[config.mk]
export PLATFORM = ihp-sg13g2
export DESIGN_NAME = fft_frame_adapter
export DESIGN_NICKNAME = d
export VERILOG_FILES = /design/src/rtl/complex_type.sv /design/src/rtl/frame_drain.sv /design/src/rtl/fft_frame_adapter.sv
export SDC_FILE = /design/constraint.sdc
export NUM_CORES = 2
export LEC_CHECK = 0
export ABC_CLOCK_PERIOD_IN_PS = 2700
export BUFFER_PORTS_ARGS = -buffer_cell sg13g2_buf_2
export CORE_ASPECT_RATIO = 1.75
export CORE_MARGIN = 20
export CORE_UTILIZATION = 45
export CTS_CLUSTER_DIAMETER = 100
export DETAILED_ROUTE_END_ITERATION = 10
export GPL_TIMING_DRIVEN = 0
export PLACE_DENSITY = 0.7
export SLEW_MARGIN = 0
export SYNTH_ARGS = -nofsm -noshare
export SYNTH_HDL_FRONTEND = slang
export SYNTH_SLANG_ARGS = --single-unit
[constraint.sdc]
create_clock -name clk -period 2.7 [get_ports clk]
set_input_delay 0.81 -clock clk [delete_from_list [all_inputs] [get_ports clk]]
set_output_delay 0.81 -clock clk [all_outputs]
set_load 0.1 [all_outputs]
[src/rtl/complex_type.sv]
// Shared complex sample type and FFT frame constants for the FFT streaming datapath.
package complex_type;

    localparam int COMPLEX_W = 32;
    localparam int N_FFT     = 8;
    localparam int FRAC_BITS = 16;

    // Signed Q16.16 real/imaginary pair.
    typedef struct packed {
        logic signed [COMPLEX_W-1:0] r;
        logic signed [COMPLEX_W-1:0] i;
    } Complex;

    typedef enum logic [1:0] {
        LOAD,
        FIRE,
        WAIT
    } in_state_t;

endpackage

[src/rtl/frame_drain.sv]
// Holds one captured FFT result and replays it bin by bin as a valid/ready stream.
module frame_drain
    import complex_type::*;
#(
    parameter int N = N_FFT
) (
    input  logic   clk,
    input  logic   rst_n,
    input  logic   capture,
    input  Complex cap_data [0:N-1],
    input  logic   m_ready,
    output logic   out_busy,
    output logic   m_valid,
    output Complex m_data,
    output logic   m_last
);

    localparam int IW = $clog2(N);

    Complex          obuf [0:N-1];
    logic [IW-1:0]   rd_idx;
    logic            last_bin;

    assign last_bin = (rd_idx == IW'(N - 1));

    // NOTE: the result buffer is reset so m_data reads zero out of reset;
    // drop the clear only if downstream never looks at m_data while m_valid is low.
    always_ff @(posedge clk or negedge rst_n) begin
        if (!rst_n) begin
            out_busy <= 1'b0;
            rd_idx   <= '0;
            for (int k = 0; k < N; k++) obuf[k] <= '0;
        end else if (capture) begin
            obuf     <= cap_data;
            out_busy <= 1'b1;
            rd_idx   <= '0;
        end else if (out_busy && m_ready) begin
            if (last_bin) begin
                out_busy <= 1'b0;
                rd_idx   <= '0;
            end else begin
                rd_idx <= rd_idx + 1'b1;
            end
        end
    end

    assign m_valid = out_busy;
    assign m_data  = obuf[rd_idx];
    assign m_last  = out_busy && last_bin;

endmodule

[src/rtl/fft_frame_adapter.sv]
// Streaming front/back end for the parallel FFT core: assembles input frames,
// fires the FFT start pulse, captures the result and drains it downstream.
module fft_frame_adapter
    import complex_type::*;
#(
    parameter int N = N_FFT,
    parameter int W = COMPLEX_W
) (
    input  logic   clk,
    input  logic   rst_n,
    input  logic   s_valid,
    output logic   s_ready,
    input  Complex s_data,
    output logic   fft_valid,
    output Complex fft_data_in [0:N-1],
    input  logic   fft_ready,
    input  Complex fft_data_out [0:N-1],
    output logic   m_valid,
    input  logic   m_ready,
    output Complex m_data,
    output logic   m_last
);

    localparam int IW = $clog2(N);

    in_state_t     state_q, state_d;
    logic [IW-1:0] wr_idx;
    Complex        ibuf [0:N-1];
    logic          out_busy;
    logic          accept;
    logic          last_in;
    logic          capture;

    assign accept  = s_valid && s_ready;
    assign last_in = (wr_idx == IW'(N - 1));
    // Registered out_busy keeps m_ready off the capture path.
    assign capture = (state_q == WAIT) && fft_ready && !out_busy;

    always_ff @(posedge clk or negedge rst_n) begin
        if (!rst_n) state_q <= LOAD;
        else        state_q <= state_d;
    end

    // NOTE: every always_comb output gets a default first so no path leaves it
    // unassigned; a missing default here would infer a latch.
    always_comb begin
        state_d = state_q;
        unique case (state_q)
            LOAD:    if (accept && last_in) state_d = FIRE;
            FIRE:    state_d = WAIT;
            WAIT:    if (capture) state_d = LOAD;
            default: state_d = LOAD;
        endcase
    end

    always_comb begin
        s_ready   = 1'b0;
        fft_valid = 1'b0;
        unique case (state_q)
            LOAD:    s_ready = 1'b1;
            FIRE:    fft_valid = 1'b1;
            default: ;
        endcase
    end

    always_ff @(posedge clk or negedge rst_n) begin
        if (!rst_n) begin
            wr_idx <= '0;
            for (int k = 0; k < N; k++) ibuf[k] <= '{r: W'(0), i: W'(0)};
        end else if (accept) begin
            ibuf[wr_idx] <= s_data;
            wr_idx       <= last_in ? '0 : wr_idx + 1'b1;
        end
    end

    assign fft_data_in = ibuf;

    frame_drain #(.N(N)) u_drain (
        .clk      (clk),
        .rst_n    (rst_n),
        .capture  (capture),
        .cap_data (fft_data_out),
        .m_ready  (m_ready),
        .out_busy (out_busy),
        .m_valid  (m_valid),
        .m_data   (m_data),
        .m_last   (m_last)
    );

endmodule

[ihp-sg13g2_excerpts/config.mk]
# Some lines of ihp-sg13g2/config.mk
# The design's config.mk overrides what is set with ?=.
export DONT_USE_CELLS += \
sg13g2_lgcp_1 \
sg13g2_sighold \
sg13g2_slgcp_1 \
sg13g2_dfrbp_2
export IO_PLACER_V ?= Metal2
export IO_PLACER_H ?= Metal3
export CORE_MARGIN ?= 17.5
export PLACE_DENSITY ?= 0.65
export MIN_ROUTING_LAYER    ?= Metal2
export MAX_ROUTING_LAYER    ?= Metal5
[ihp-sg13g2_excerpts/tech.lef]
# Some lines of ihp-sg13g2/lef/sg13g2_tech.lef
LAYER Metal2
  TYPE ROUTING ;
  DIRECTION VERTICAL ;
  PITCH 0.48 ;
  WIDTH 0.20 ;
END Metal2
LAYER Metal3
  TYPE ROUTING ;
  DIRECTION HORIZONTAL ;
  PITCH 0.42 ;
  WIDTH 0.20 ;
END Metal3
LAYER Metal4
  TYPE ROUTING ;
  DIRECTION VERTICAL ;
  PITCH 0.48 ;
  WIDTH 0.20 ;
END Metal4
LAYER Metal5
  TYPE ROUTING ;
  DIRECTION HORIZONTAL ;
  PITCH 0.42 ;
  WIDTH 0.20 ;
END Metal5
# Some lines of ihp-sg13g2/lef/sg13g2_stdcell.lef
SITE CoreSite
  CLASS CORE ;
  SIZE 0.48 BY 3.78 ;
END CoreSite
[ihp-sg13g2_excerpts/setRC.tcl]
# Some lines of ihp-sg13g2/setRC.tcl
# kohm/um and pF/um, for estimates until the routed wires are extracted.
set_layer_rc -layer Metal2 -resistance 2.53519E-03 -capacitance 1.69121E-04
set_layer_rc -layer Metal3 -resistance 1.54329E-03 -capacitance 1.82832E-04
set_layer_rc -layer Metal4 -resistance 6.31424E-04 -capacitance 1.66454E-04
set_layer_rc -layer Metal5 -resistance 6.84051E-04 -capacitance 8.57431E-05
set_wire_rc -signal -resistance 2.07259E-03 -capacitance 1.73072E-04
set_wire_rc -clock -resistance 2.48603E-03 -capacitance 1.44812E-04
[ihp-sg13g2_excerpts/cells.lib]
/* Parts of the Liberty data used for synthesis and timing (excerpt, values as in the source). It
   holds, for a selection of cell families, the type with the most total area after synthesis. Some
   cells of the worst setup path after synthesis are included. Some of that path's arcs have their
   delay table, with only the index points near the path's slews and loads. Of an arc's conditions,
   only those that set its delay on the path are kept. The other tables are samples, cut to their
   first index points. Other cells, attributes and tables are omitted. */
/* ihp-sg13g2/lib/sg13g2_stdcell_typ_1p20V_25C.lib */
library (sg13g2_stdcell_typ_1p20V_25C) {
  delay_model : table_lookup;
  capacitive_load_unit (1,pf);
  leakage_power_unit : "1pW";
  time_unit : "1ns";
  voltage_unit : "1V";
  input_threshold_pct_fall : 50;
  input_threshold_pct_rise : 50;
  nom_temperature : 25;
  nom_voltage : 1.2;
  output_threshold_pct_fall : 50;
  output_threshold_pct_rise : 50;
  slew_lower_threshold_pct_fall : 20;
  slew_lower_threshold_pct_rise : 20;
  slew_upper_threshold_pct_fall : 80;
  slew_upper_threshold_pct_rise : 80;
  operating_conditions (sg13g2_stdcell_typ_1p20V_25C) {
    process : 1;
    temperature : 25;
    voltage : 1.2;
  }
  power_lut_template (POWER_7x7ds1) {
    variable_1 : input_transition_time;
    variable_2 : total_output_net_capacitance;
  }
  lu_table_template (TIMING_DELAY_7x7ds1) {
    variable_1 : input_net_transition;
    variable_2 : total_output_net_capacitance;
  }
  power_lut_template (passive_POWER_7x1ds1) {
    variable_1 : input_transition_time;
  }
  cell (sg13g2_buf_2) {
    area : 9.072;
    pin (X) {
      direction : "output";
      function : "A";
      timing () {
        related_pin : "A";
        timing_sense : positive_unate;
        timing_type : combinational;
        cell_rise (TIMING_DELAY_7x7ds1) {
          index_1 ("0.0186, 0.0966");
          index_2 ("0.001, 0.0468");
          values ( \
            "0.0560683, 0.126202", \
            "0.0935084, 0.164723" \
          );
        }
      }
    }
    pin (A) {
      direction : "input";
      capacitance : 0.00261926;
    }
  }
  cell (sg13g2_buf_4) {
    area : 14.5152;
    pin (X) {
      direction : "output";
      function : "A";
      timing () {
        related_pin : "A";
        timing_sense : positive_unate;
        timing_type : combinational;
        cell_rise (TIMING_DELAY_7x7ds1) {
          index_1 ("0.0186, 0.0966");
          index_2 ("0.001, 0.0936, 0.156");
          values ( \
            "0.0708627, 0.146472, 0.190494", \
            "0.112562, 0.189354, 0.233147" \
          );
        }
      }
    }
    pin (A) {
      direction : "input";
      capacitance : 0.00370215;
    }
  }
  cell (sg13g2_buf_8) {
    area : 23.5872;
    cell_leakage_power : 692.69;
    pin (X) {
      direction : "output";
      function : "A";
    }
    pin (A) {
      direction : "input";
      capacitance : 0.00856578;
    }
  }
  cell (sg13g2_dfrbpq_1) {
    area : 48.9888;
    cell_leakage_power : 510.516;
    pin (Q) {
      direction : "output";
      function : "IQ";
      timing () {
        related_pin : "CLK";
        timing_sense : non_unate;
        timing_type : rising_edge;
        cell_rise (TIMING_DELAY_7x7ds1) {
          index_1 ("0.0186, 0.0966");
          index_2 ("0.001, 0.0234");
          values ( \
            "0.156312, 0.221556", \
            "0.193883, 0.259702" \
          );
        }
      }
    }
    pin (CLK) {
      direction : "input";
      capacitance : 0.00276968;
      internal_power () {
        rise_power (passive_POWER_7x1ds1) {
          index_1 ("0.0186, 0.0966");
          values ( \
            "0.0110468, 0.0106605" \
          );
        }
      }
    }
    pin (D) {
      direction : "input";
      capacitance : 0.00141962;
    }
    pin (RESET_B) {
      direction : "input";
      capacitance : 0.00508666;
    }
    ff (IQ,IQN) {
      clear : "RESET_B'";
      clocked_on : "CLK";
      next_state : "D";
    }
  }
  cell (sg13g2_mux2_1) {
    area : 18.144;
    cell_leakage_power : 246.339;
    pin (X) {
      direction : "output";
      function : "(!S*A0)+(S*A1)";
      timing () {
        related_pin : "A1";
        timing_sense : positive_unate;
        timing_type : combinational;
        cell_fall (TIMING_DELAY_7x7ds1) {
          index_1 ("0.0186, 0.0966, 0.174");
          index_2 ("0.0648, 0.108");
          values ( \
            "0.267736, 0.364094", \
            "0.300674, 0.397011", \
            "0.327502, 0.423945" \
          );
        }
      }
      internal_power () {
        related_pin : "S";
        rise_power (POWER_7x7ds1) {
          index_1 ("0.0186, 0.0966, 0.174");
          index_2 ("0.001, 0.0234, 0.039");
          values ( \
            "0.00907677, 0.00945737, 0.00948487", \
            "0.00898543, 0.00934673, 0.00940513", \
            "0.00895423, 0.00924473, 0.00930633" \
          );
        }
      }
    }
    pin (A0) {
      direction : "input";
      capacitance : 0.00278055;
    }
    pin (A1) {
      direction : "input";
      capacitance : 0.00288461;
    }
    pin (S) {
      direction : "input";
      capacitance : 0.00505031;
    }
  }
  cell (sg13g2_mux4_1) {
    area : 38.1024;
    pin (X) {
      direction : "output";
      function : "(A0*(!S0*!S1))+(A1*(S0*!S1))+(A2*(!S0*S1))+(A3*(S0*S1))";
      timing () {
        related_pin : "S0";
        timing_sense : negative_unate;
        timing_type : combinational;
        when : "(A2 * !A3 * S1)";
        cell_fall (TIMING_DELAY_7x7ds1) {
          index_1 ("0.0966, 0.174");
          index_2 ("0.001, 0.0234, 0.039");
          values ( \
            "0.234428, 0.315231, 0.355565", \
            "0.259685, 0.3404, 0.380296" \
          );
        }
      }
    }
    pin (A0) {
      direction : "input";
      capacitance : 0.0027824;
    }
    pin (A1) {
      direction : "input";
      capacitance : 0.00275974;
    }
    pin (A2) {
      direction : "input";
      capacitance : 0.00278105;
    }
    pin (A3) {
      direction : "input";
      capacitance : 0.00284281;
    }
    pin (S0) {
      direction : "input";
      capacitance : 0.00824878;
    }
    pin (S1) {
      direction : "input";
      capacitance : 0.00501805;
    }
  }
  cell (sg13g2_nand4_1) {
    area : 10.8864;
    cell_leakage_power : 91.5718;
    pin (Y) {
      direction : "output";
      function : "!(A*B*C*D)";
    }
    pin (A) {
      direction : "input";
      capacitance : 0.00287103;
    }
    pin (B) {
      direction : "input";
      capacitance : 0.00301034;
    }
    pin (C) {
      direction : "input";
      capacitance : 0.00302907;
    }
    pin (D) {
      direction : "input";
      capacitance : 0.00299934;
    }
  }
  cell (sg13g2_nor4_2) {
    area : 21.7728;
    cell_leakage_power : 199.535;
    pin (Y) {
      direction : "output";
      function : "!(A+B+C+D)";
    }
    pin (A) {
      direction : "input";
      capacitance : 0.00575888;
    }
    pin (B) {
      direction : "input";
      capacitance : 0.00571716;
    }
    pin (C) {
      direction : "input";
      capacitance : 0.00567206;
    }
    pin (D) {
      direction : "input";
      capacitance : 0.00553397;
    }
  }
}
* Use of the excerpt's cells after synthesis *
cells by type
  cell type                      number  area of all instances (um^2)
  dfrbpq_1                       1,033   50,605.4
  mux2_1                         1,088   19,740.7
  mux4_1                         128     4,877.1
  buf_8                          108     2,547.4
  buf_4                          17      246.8
  buf_2                          21      190.5
  nor4_2                         4       87.1
  nand4_1                        6       65.3
  types not in the excerpt (17)  106     858.2
  total                          2,511   79,218.5

* Slew, load and delay along the worst setup path after synthesis *
OpenSTA, ideal clock, no wires.

start of the path
  path kind = reg2out
  clock arrival at the launching flip-flop = 0.0000 ns

arc by arc
  cell type  arc       edge in and out  input transition (ns)  fanout  load (pF)  cell delay (ns)
  dfrbpq_1   CLK -> Q  rise -> rise     0.0000                 1       0.0027     0.1522
  buf_2      A -> X    rise -> rise     0.0235                 7       0.0198     0.0873
  buf_4      A -> X    rise -> rise     0.0517                 8       0.0368     0.1180
  buf_4      A -> X    rise -> rise     0.0541                 10      0.0983     0.1693
  mux4_1     S0 -> X   rise -> fall     0.1119                 1       0.0028     0.2461
  mux2_1     A1 -> X   fall -> fall     0.0393                 1       0.1000     0.3550

end of the path
  data arrival time = 1.1279 ns
  required time = 1.8900 ns
  slack = 0.7621 ns

==> summary.log <==
qor: placed_design.detailed_place_hpwl 214 mm
qor: floorplanning.num_rows 146
qor: route.metal2_length 113 mm
qor: timing.hold_viol_final 0
qor: power.p_switching 32.1 mW
qor: critical_path.cp.arrival 1.79 ns
qor: power.clock_power_share 0.175
qor: final_layout.net_total_in_the_final_layout 4,691
qor: yosys.number_of_library_cell_types_mapped_by_synthesis 25
qor: timing.report.final.setup_viol 0
qor: clocking.postCtsSetupBuffers 0
qor: route.wl_per_cell 61.9 um
qor: power.leakagePower 5640 nW
qor: clocking.clock_latency 0.42 ns
qor: yosys.post_synthesis_net_count 3,092
qor: yosys.yosys_synthesis_warning_count 1
qor: critical_path.cp.required 1.89 ns
qor: route.drtIter0Drc 2,020
qor: route.wl_metal4 9.11 mm
qor: final_layout.multi_input_area 25,000 um2
qor: critical_path.critPathMostFrequentCell sg13g2_buf_2
qor: final_layout.sequential_cell_area 50,600 um2
qor: yosys.sequential_fraction_of_the_synthesis_area 0.639
qor: final_layout.syn_to_final_growth 26.6%
qor: global_route.grt_first_pass_wirelength 331 mm
qor: floorplanning.num_io_pins 1,161
qor: floorplanning.die_height 595 um
qor: timing.totalNegativeSetupSlack 0 ns
qor: critical_path.cpMaxStageDelayCell sg13g2_mux4_1
qor: run_status.violations max-fanout violations
qor: timing.highest_attainable_clock_frequency 0.385 GHz
qor: power.combinational_fraction_of_design_power 0.424
qor: critical_path.critical_path_peak_fanout 8
qor: clocking.cts_hold_repair.buffers 0
qor: timing.slew_headroom 0.808
qor: final_layout.filler_cell_count 8,188
qor: clocking.clkSlewWorstSetupHoldPaths 0.03 ns
qor: critical_path.crit_path_cell_trace buf_2 -> buf_2 -> buf_8 -> mux4_1 -> mux2_1 -> buf_2
qor: power.power.share.switching 0.382
qor: clocking.cts_tree done
qor: floorplanning.die_w 357 um
qor: timing.timing_worst_slew_pin_value 0.483 ns
qor: clocking.clock_tree.root_cell sg13g2_buf_16
qor: route.ant_nets 0
qor: route.finalWirelength 254 mm
qor: floorplanning.num_tap_cells 0
qor: run.cap_viol_max_count 0
qor: critical_path.worst_path_largest_cell_delay 0.25 ns
qor: placed_design.placed_area 91,500 um2
qor: clocking.clock_tree.buffer_depth 4
qor: yosys.post_synth_inst_count 2,511
qor: route.metal3_routed_length 132 mm
qor: run_status.run_status complete, but fails checks
qor: route.uppermost_layer_routed Metal5
qor: power.power-per-cell-area 837 nW/um2
qor: global_route.initial_antenna_violation_count 14
qor: timing.fin_crit 2.60 ns
qor: worst_hold_path.hold_class flip-flop to flip-flop
qor: power.vdd_drop_max 13.6 mV
qor: route.post-route-drc-count 0
qor: floorplanning.floorplan.initialDensity 0.453
qor: global_route.number_of_global_route_vias_before_repair 31,000
qor: critical_path.worst_setup_path_type flip-flop to output pin
qor: yosys.synth_area_per_cell 31.5 um2
qor: critical_path.worstSetupStartpointType flip-flop
qor: clocking.h-tree-depth 5
qor: route.dr.pass1.iters 5
qor: yosys.synthesized_cell_area 79,200 um2
qor: yosys.synth.ff_latch_count 1,033
qor: placed_design.routability_congestion 0.741
qor: global_route.grt_start_max_net_pins 17
qor: power.internal_power 51.9 mW
qor: floorplanning.die_area 213,000 um2
qor: critical_path.critPathCaptureType output pin
qor: route.via_per_inst 7.07
qor: timing.timing.final.crit_share 0.962
qor: final_layout.post-route-cell-area 100,000 um2
qor: timing.drv_fanout 1
qor: timing.finClkSkew 0.0100 ns
qor: placed_design.placement.io_buffers 1,095
qor: clocking.cts.sinks 1,033
qor: global_route.grt_usage 0.151
qor: final_layout.finish.utilization 0.574
qor: clocking.number_of_buffers_created_by_cts 179
qor: global_route.globalRouteOverflowTotal 0
qor: power.share_seq_of_total_power 0.402
qor: final_layout.drive_above_1_share 0.357
qor: floorplanning.core_area 175,000 um2
qor: timing.final-max-slew-violation-count 0
qor: route.detailroute.via_count 29,100
[per-layer routing]
metal / vias up / track usage
Metal1: 13400 / -
Metal3: 835 / 0.275
Metal4: 36 / 0.00848
Metal5: - / 0.000788
Metal2: 14800 / 0.323
[layout by cell type, fill, tap and decap left out, drive strengths merged]
master     instances
mux2            1088
nand2              4
buf             1823
nor3               1
nand4              6
antennanp          2
o21ai              2
nor4               4
nor2               2
or2                2
dfrbpq          1033
mux4             128
nand3              2
xnor2              3
xor2               2
inv                6
nand2b             2
and4               2
a21o               1
nor2b              1
[power by group through the flow]
stage	Clock (mW)	Combinational, mW	Sequential (mW)
floorplan	0	13.5	45.5
global placement	0	34.1	34.7
detailed placement	0	34.8	33.7
CTS	14.6	35.2	33.7
global route	15.1	36.4	34.2
finish	14.7	35.6	33.8
[metrics by stage]
stage	power, mW	cells	hold slack (ns)	setup WS, ns
2_1_floorplan	59.0	2511	0.285	0.762
3_3_place_gp	68.8	3606	0.297	-11.35
3_5_place_dp	68.5	3929	0.301	-0.217
4_1_cts	83.4	4112	0.308	-0.00830
5_1_grt	85.7	4114	0.320	-0.00183
6_report	84.0	4114	0.307	0.102
[layout make-up]
cell class                      count  share of cell area
Clock buffer                      182              0.0823
Antenna cell                        2            0.000109
Timing Repair Buffer             1418               0.127
Multi-Input combinational cell   1250               0.250
Inverter                            5            0.000434
Sequential cell                  1033               0.504
Buffer                            223              0.0359
Clock inverter                      1           0.0000543
[registers in the layout (all words and copies together), names as in the netlist]
register         cells
fft_data_in        512
u_drain.obuf       512
u_drain.rd_idx       3
wr_idx               3
state_q              2
u_drain.m_valid      1
[Yosys cell counts]
cell | instances | area share
sg13g2_mux2_1 | 1088 | 0.25
sg13g2_dfrbpq_1 | 1033 | 0.64
sg13g2_mux4_1 | 128 | 0.062
sg13g2_buf_8 | 108 | 0.032
sg13g2_buf_1 | 77 | 0.0071
sg13g2_buf_2 | 21 | 0.0024
sg13g2_buf_4 | 17 | 0.0031
sg13g2_nand4_1 | 6 | 0.00082
sg13g2_nor4_2 | 4 | 0.0011
sg13g2_nand2_1 | 3 | 0.00027
sg13g2_xnor2_1 | 3 | 0.00055
sg13g2_and4_1 | 2 | 0.00037
sg13g2_inv_1 | 2 | 0.00014
sg13g2_inv_2 | 2 | 0.00018
sg13g2_nand2b_1 | 2 | 0.00023
sg13g2_nand3_1 | 2 | 0.00023
sg13g2_nor2_1 | 2 | 0.00018
sg13g2_o21ai_1 | 2 | 0.00023
sg13g2_or2_1 | 2 | 0.00023
sg13g2_xor2_1 | 2 | 0.00037
sg13g2_a21o_1 | 1 | 0.00016
sg13g2_inv_8 | 1 | 0.00023
sg13g2_nand2_2 | 1 | 0.00014
sg13g2_nor2b_2 | 1 | 0.00016
sg13g2_nor3_1 | 1 | 0.00011
[path summary, 6_finish.rpt]
kind	start	to	slack [ns]	cells after the start
min in group asynchronous	rst_n	u_drain.obuf[390]	1.09	3
hold reg to reg	state_q[0]	state_q[1]	0.31	2
setup reg to reg	state_q[1]	fft_data_in[137]	0.72	9
hold / removal	state_q[0]	state_q[1]	0.31	2
max in group asynchronous	rst_n	u_drain.obuf[306]	0.43	7
setup / recovery	u_drain.rd_idx[2]	m_data[43]	0.10	6
[repair_timing]
item                                    CTS  global route
endpoints found under the setup margin   63            54
resized for setup                        91            21
endpoints found under the hold margin     0             0
[worst max-delay path, delay by kind of cell (launching register included)]
| family | cells | cell delay [ns] |
|---|---|---|
| muxes | 2 | 0.44 |
| buffers and inverters | 4 | 0.77 |
| DFF | 1 | 0.17 |
[kinds of logic after synthesis]
| group | count (synthesis) | share of synthesized area |
|---|---|---|
| xor+xnor | 5 | 0.000916 |
| buf+inv | 228 | 0.0453 |
| compound gates | 3 | 0.000389 |
| flops | 1033 | 0.639 |
| mux | 1216 | 0.311 |
| simple gates | 26 | 0.00385 |
Note: power is estimated with default switching activity, not from simulation.
